File: src/rtl/reg_block_master_pkg.sv
// rtl/reg_block_master_pkg.sv - shared constants and FSM encoding for reg_block_master
package reg_block_master_pkg;

  localparam int DEFAULT_MAX_LEN = 16;
  localparam int DEFAULT_LEN_W   = 5;
  localparam int CNT_W           = 3;

  typedef enum logic [2:0] {
    IDLE      = 3'd0,
    WR_FETCH  = 3'd1,
    WR_STROBE = 3'd2,
    WR_GAP    = 3'd3,
    RD_ISSUE  = 3'd4,
    RD_WAIT   = 3'd5,
    RD_OUT    = 3'd6,
    DONE      = 3'd7
  } state_t;

endpackage

File: src/rtl/reg_block_master.sv
// rtl/reg_block_master.sv - block command to single-quadlet register access initiator
module reg_block_master
  import reg_block_master_pkg::*;
#(
  parameter int RD_LATENCY = 2,
  parameter int MAX_LEN    = DEFAULT_MAX_LEN,
  parameter int LEN_W      = DEFAULT_LEN_W
) (
  input  logic             sysclk,
  input  logic             rstn,
  input  logic             cmd_valid,
  output logic             cmd_ready,
  input  logic             cmd_write,
  input  logic [15:0]      cmd_addr,
  input  logic [LEN_W-1:0] cmd_len,
  input  logic             wdata_valid,
  output logic             wdata_ready,
  input  logic [31:0]      wdata,
  output logic             rdata_valid,
  input  logic             rdata_ready,
  output logic [31:0]      rdata,
  output logic             rdata_last,
  output logic [15:0]      reg_raddr,
  output logic [15:0]      reg_waddr,
  output logic [31:0]      reg_wdata,
  output logic             reg_wen,
  input  logic [31:0]      reg_rdata,
  output logic             busy,
  output logic             cmd_done,
  output logic             cmd_err
);

  state_t             state;
  logic [15:0]        addr;
  logic [LEN_W-1:0]   remaining;
  logic [CNT_W-1:0]   lat_cnt;

  // Gated by rstn so nothing is accepted while reset is asserted.
  assign cmd_ready   = rstn && (state == IDLE);
  assign wdata_ready = (state == WR_FETCH);

  always_ff @(posedge sysclk or negedge rstn) begin
    if (!rstn) begin
      state       <= IDLE;
      addr        <= '0;
      remaining   <= '0;
      lat_cnt     <= '0;
      reg_raddr   <= '0;
      reg_waddr   <= '0;
      reg_wdata   <= '0;
      reg_wen     <= 1'b0;
      rdata       <= '0;
      rdata_valid <= 1'b0;
      rdata_last  <= 1'b0;
      busy        <= 1'b0;
      cmd_done    <= 1'b0;
      cmd_err     <= 1'b0;
    end else begin
      cmd_done <= 1'b0;
      cmd_err  <= 1'b0;
      unique case (state)
        IDLE: begin
          if (cmd_valid) begin
            addr      <= cmd_addr;
            remaining <= cmd_len;
            busy      <= 1'b1;
            if (cmd_len == '0 || cmd_len > LEN_W'(MAX_LEN)) begin
              state    <= DONE;
              cmd_done <= 1'b1;
              cmd_err  <= 1'b1;
            end else begin
              state <= cmd_write ? WR_FETCH : RD_ISSUE;
            end
          end
        end
        WR_FETCH: begin
          if (wdata_valid) begin
            reg_waddr <= addr;
            reg_wdata <= wdata;
            state     <= WR_STROBE;
          end
        end
        WR_STROBE: begin
          // Strobe lands one cycle after address/data so they lead reg_wen by a full cycle.
          reg_wen   <= 1'b1;
          addr      <= addr + 16'd1;
          remaining <= remaining - LEN_W'(1);
          state     <= WR_GAP;
        end
        WR_GAP: begin
          reg_wen <= 1'b0;
          if (remaining != '0) begin
            state <= WR_FETCH;
          end else begin
            state    <= DONE;
            cmd_done <= 1'b1;
          end
        end
        RD_ISSUE: begin
          reg_raddr <= addr;
          lat_cnt   <= CNT_W'(RD_LATENCY);
          state     <= RD_WAIT;
        end
        RD_WAIT: begin
          if (lat_cnt == '0) begin
            rdata       <= reg_rdata;
            rdata_valid <= 1'b1;
            rdata_last  <= (remaining == LEN_W'(1));
            state       <= RD_OUT;
          end else begin
            lat_cnt <= lat_cnt - CNT_W'(1);
          end
        end
        RD_OUT: begin
          if (rdata_ready) begin
            rdata_valid <= 1'b0;
            rdata_last  <= 1'b0;
            addr        <= addr + 16'd1;
            remaining   <= remaining - LEN_W'(1);
            if (remaining == LEN_W'(1)) begin
              state    <= DONE;
              cmd_done <= 1'b1;
            end else begin
              state <= RD_ISSUE;
            end
          end
        end
        DONE: begin
          busy  <= 1'b0;
          state <= IDLE;
        end
        default: state <= IDLE;
      endcase
    end
  end

endmodule

File: config.mk
export PLATFORM = asap7
export DESIGN_NAME = reg_block_master
export DESIGN_NICKNAME = d
export VERILOG_FILES = /design/src/rtl/reg_block_master_pkg.sv /design/src/rtl/reg_block_master.sv
export SDC_FILE = /design/constraint.sdc
export NUM_CORES = 1
export LEC_CHECK = 0
export CAP_MARGIN = 0
export CORE_MARGIN = 1
export CORE_UTILIZATION = 63
export CORNER = WC
export DETAILED_ROUTE_END_ITERATION = 6
export DONT_BUFFER_PORTS = 1
export GPL_TIMING_DRIVEN = 1
export HOLD_SLACK_MARGIN = 15.0
export PLACE_DENSITY_LB_ADDON = 0.25
export RECOVER_POWER = 25
export SLEW_MARGIN = 20
export SYNTH_ARGS = -nofsm -noshare
export SYNTH_HDL_FRONTEND = slang
export SYNTH_SLANG_ARGS = --single-unit
File: constraint.sdc
# times in ps, capacitances in fF
create_clock -name sysclk -period 1195 [get_ports sysclk]
set_input_delay 119.5 -clock sysclk [delete_from_list [all_inputs] [get_ports sysclk]]
set_output_delay 119.5 -clock sysclk [all_outputs]
set_load 0.5 [all_outputs]
==> run_results.csv <==
group,metric,value,unit
timing,period_share,0.5691,
timing,worst_pin_slew,386.9,ps
synthesis,yosys.area.top_type,"DFFASRHQNx1",
power_and_ir_drop,ir_worst_vdd,1373,uV
power_and_ir_drop,powerDensity,4760,nW/um^2
finish,utilization,0.7307,
timing,setup_viol,0,
placed_design,place_hpwl,1426,um
cts,clock-root-buffer,"BUFx4",
floorplan,core,143.1,um^2
cts,cts.sinks,129,
min_path,holdPathStages,2,
finish,antenna_cells,0,
cts,htreeDepth,4,
routing,wire_per_inst,2.222,um
timing,drv_slew,114,
cts,clock_path_buffers,2,
placed_design,io_buffers,0,
floorplan,start_util,0.6449,
critical_path,arrival,766,ps
cts,cts_made_buffers,17,
min_path,hp-start,"wdata[23]",
timing,rsz0062_at_grt,"no",
finish,final_cell_mix,"DFFASRHQNx1 (129), TIEHIx1 (129), INVx1 (124)",
synthesis,synth.avg_cell_area,0.1394,um^2
synthesis,synth_cell_type_count,28,
timing,period_needed,680.1,ps
global_routing,grt_max_degree,130,
critical_path,cp.required,1281,ps
run_status,status,"finished with violations",
placed_design,dpl_cell_area,97.66,um^2
routing,drtIter0Drc,301,
timing,setup_ws,514.9,ps
finish,fin_cells,895,
power_and_ir_drop,finalPower,0.4976,mW
critical_path,reg2reg_from,"state[0]",
placed_design,place_ws,547.2,ps
timing,report.final.hold_viol_count,0,
critical_path,rr_worst_depth,7,
critical_path,path_max_fanout,34,
finish,drive_gt1_frac,0.2045,
critical_path,r2r_slack,515,ps
finish,nNetsFinal,885,
synthesis,yosys_most_used_dff,"DFFASRHQNx1",
min_path,worstHoldPathType,"primary input to flip-flop",
routing,dr.pass1.iters,4,
synthesis,synth_area_leaders,"DFFASRHQNx1 (53%), AO21x1 (8.8%), INVx1 (5.9%)",
job,maxCapViolCount,0,
routing,viasPerCell,7.245,
placed_design,place.gp.congestion,0.5939,
routing,m3_length,947,um
synthesis,synth.top_cell.area_share,0.5300,
floorplan,ioPinCount,195,
cts,cts.clk_slew.worst_paths,22,ps
finish,fillers,725,
cts,clk_latency,121,ps
synthesis,synth_warnings,1,
min_path,whs_endpoint,"reg_wdata[23]",
critical_path,startpoint_type,"flip-flop",
floorplan,row_count,44,
timing,holdWs,21.66,ps
synthesis,ys_async_sr_fraction,1.000,
synthesis,ys_ff_latch,129,
global_routing,grt_pass1_vias,5741,
global_routing,grt_first_pass_wirelength,2995,um
cts,cts_tree,"done",
global_routing,grt_use_total,0.1200,
floorplan,dieArea,198.8,um^2
global_routing,overflow,0,
timing,fmax,1470,MHz
critical_path,critPathKind,"flip-flop to flip-flop",
finish,register_area,48.90,um^2
timing,setup_tns,0,ps
run_status,violations,"max-slew violations",
critical_path,worst_setup_path_end_kind,"flip-flop",
timing,fin_skew,8.006,ps
finish,multi_input_area,34.23,um^2
power_and_ir_drop,p_leak,928.7,nW
synthesis,synth_cells,662,
finish,fin_area,104.5,um^2
synthesis,synthesis.area,92.26,um^2
critical_path,timing.rr.end,"reg_wdata[27]",
routing,wl,1989,um
finish,area_delta_synth_final,13.31,%
synthesis,ys_seq_area_frac,0.5300,
placed_design,dp_cells,840,
routing,final_antenna_net_count,0,
routing,drc_errors,0,
routing,wl_m2,571,um
routing,vias,6484,
floorplan,die-width,14.10,um
routing,wl_m4,339,um
timing,relSlewSlack,-0.2090,
floorplan,die_h,14.10,um
-- layer usage --
layer | global-route usage | up-vias | share of wire
M1 | - | 2280 | -
M2 | 0.2610 | 3409 | 0.29
M3 | 0.2332 | 664 | 0.48
M4 | 0.05403 | 131 | 0.17
M5 | 0.04583 | 0 | 0.065
M6 | 0 | 0 | 0
M7 | 0 | - | 0
-- how the worst max path moves through the flow --
stage / end / depth (start not counted) / start / slack, ps
4_1_cts: reg_wdata[3] / 7 / state[0] / 539
3_5_place_dp: reg_wdata[2] / 7 / state[0] / 547
2_1_floorplan: addr[9] / 7 / addr[4] / 741
6_report: reg_wdata[27] / 7 / state[0] / 515
3_3_place_gp: reg_wdata[6] / 7 / state[0] / 562
5_1_grt: reg_wdata[11] / 7 / state[0] / 501
-- logic make-up after synthesis --
family	synth area share
AO/OA/AOI/OAI	0.2024
buffers and inverters	0.09845
AND/OR/NAND/NOR	0.1669
flip-flops	0.5300
XOR/XNOR	0.001738
other	0.0004741
-- sequential cells by signal (all words and copies together), names as in the netlist --
name	count
state	3
rdata_last	1
cmd_err	1
rdata_valid	1
lat_cnt	3
reg_wdata	32
busy	1
rdata	32
reg_raddr	16
cmd_done	1
remaining	5
reg_wen	1
reg_waddr	16
addr	16
-- critical path, cell delays in order (launching register included) --
cell and delay, ps:
DFFASRHQNx1 81, BUFx2 96, INVx1 75, AND3x1 40
BUFx2 79, NAND2x1 104, BUFx2 99, AO21x1 49
-- final cells by class --
| cell class | instances | share of cell area |
|---|---|---|
| clock inverters | 10 | 0.008368 |
| clock buffers | 22 | 0.04142 |
| tie cells | 129 | 0.05397 |
| well taps | 88 | 0.02455 |
| repair buffers | 33 | 0.02399 |
| inverters | 125 | 0.05244 |
| flip-flops and latches | 129 | 0.4678 |
| multi-input cells | 359 | 0.3275 |
-- synthesized netlist by cell type (all sizes together) (2+ instances only) --
cell type	n
AND2	39
AND3	49
AND4	3
AND5	3
AO21	93
AO22	3
AO32	6
AOI21	13
AOI22	3
BUF	48
DFFASRHQN	129
INV	125
NAND2	34
NOR2	8
NOR3	2
OA21	52
OA211	3
OAI21	7
OAI22	6
OR2	3
OR3	21
OR4	7
OR5	2
-- report_power, final --
group          switching, mW  internal, mW
clock                 0.0408        0.0619
sequential            0.0293         0.168
combinational          0.107        0.0897
-- timing repair --
item | 4_1_cts | 5_1_grt
setup buffers | 0 | 0
endpoints found under the hold margin | 135 | 30
hold buffers | 7 | 14
Power figures use the tool's default switching activity.
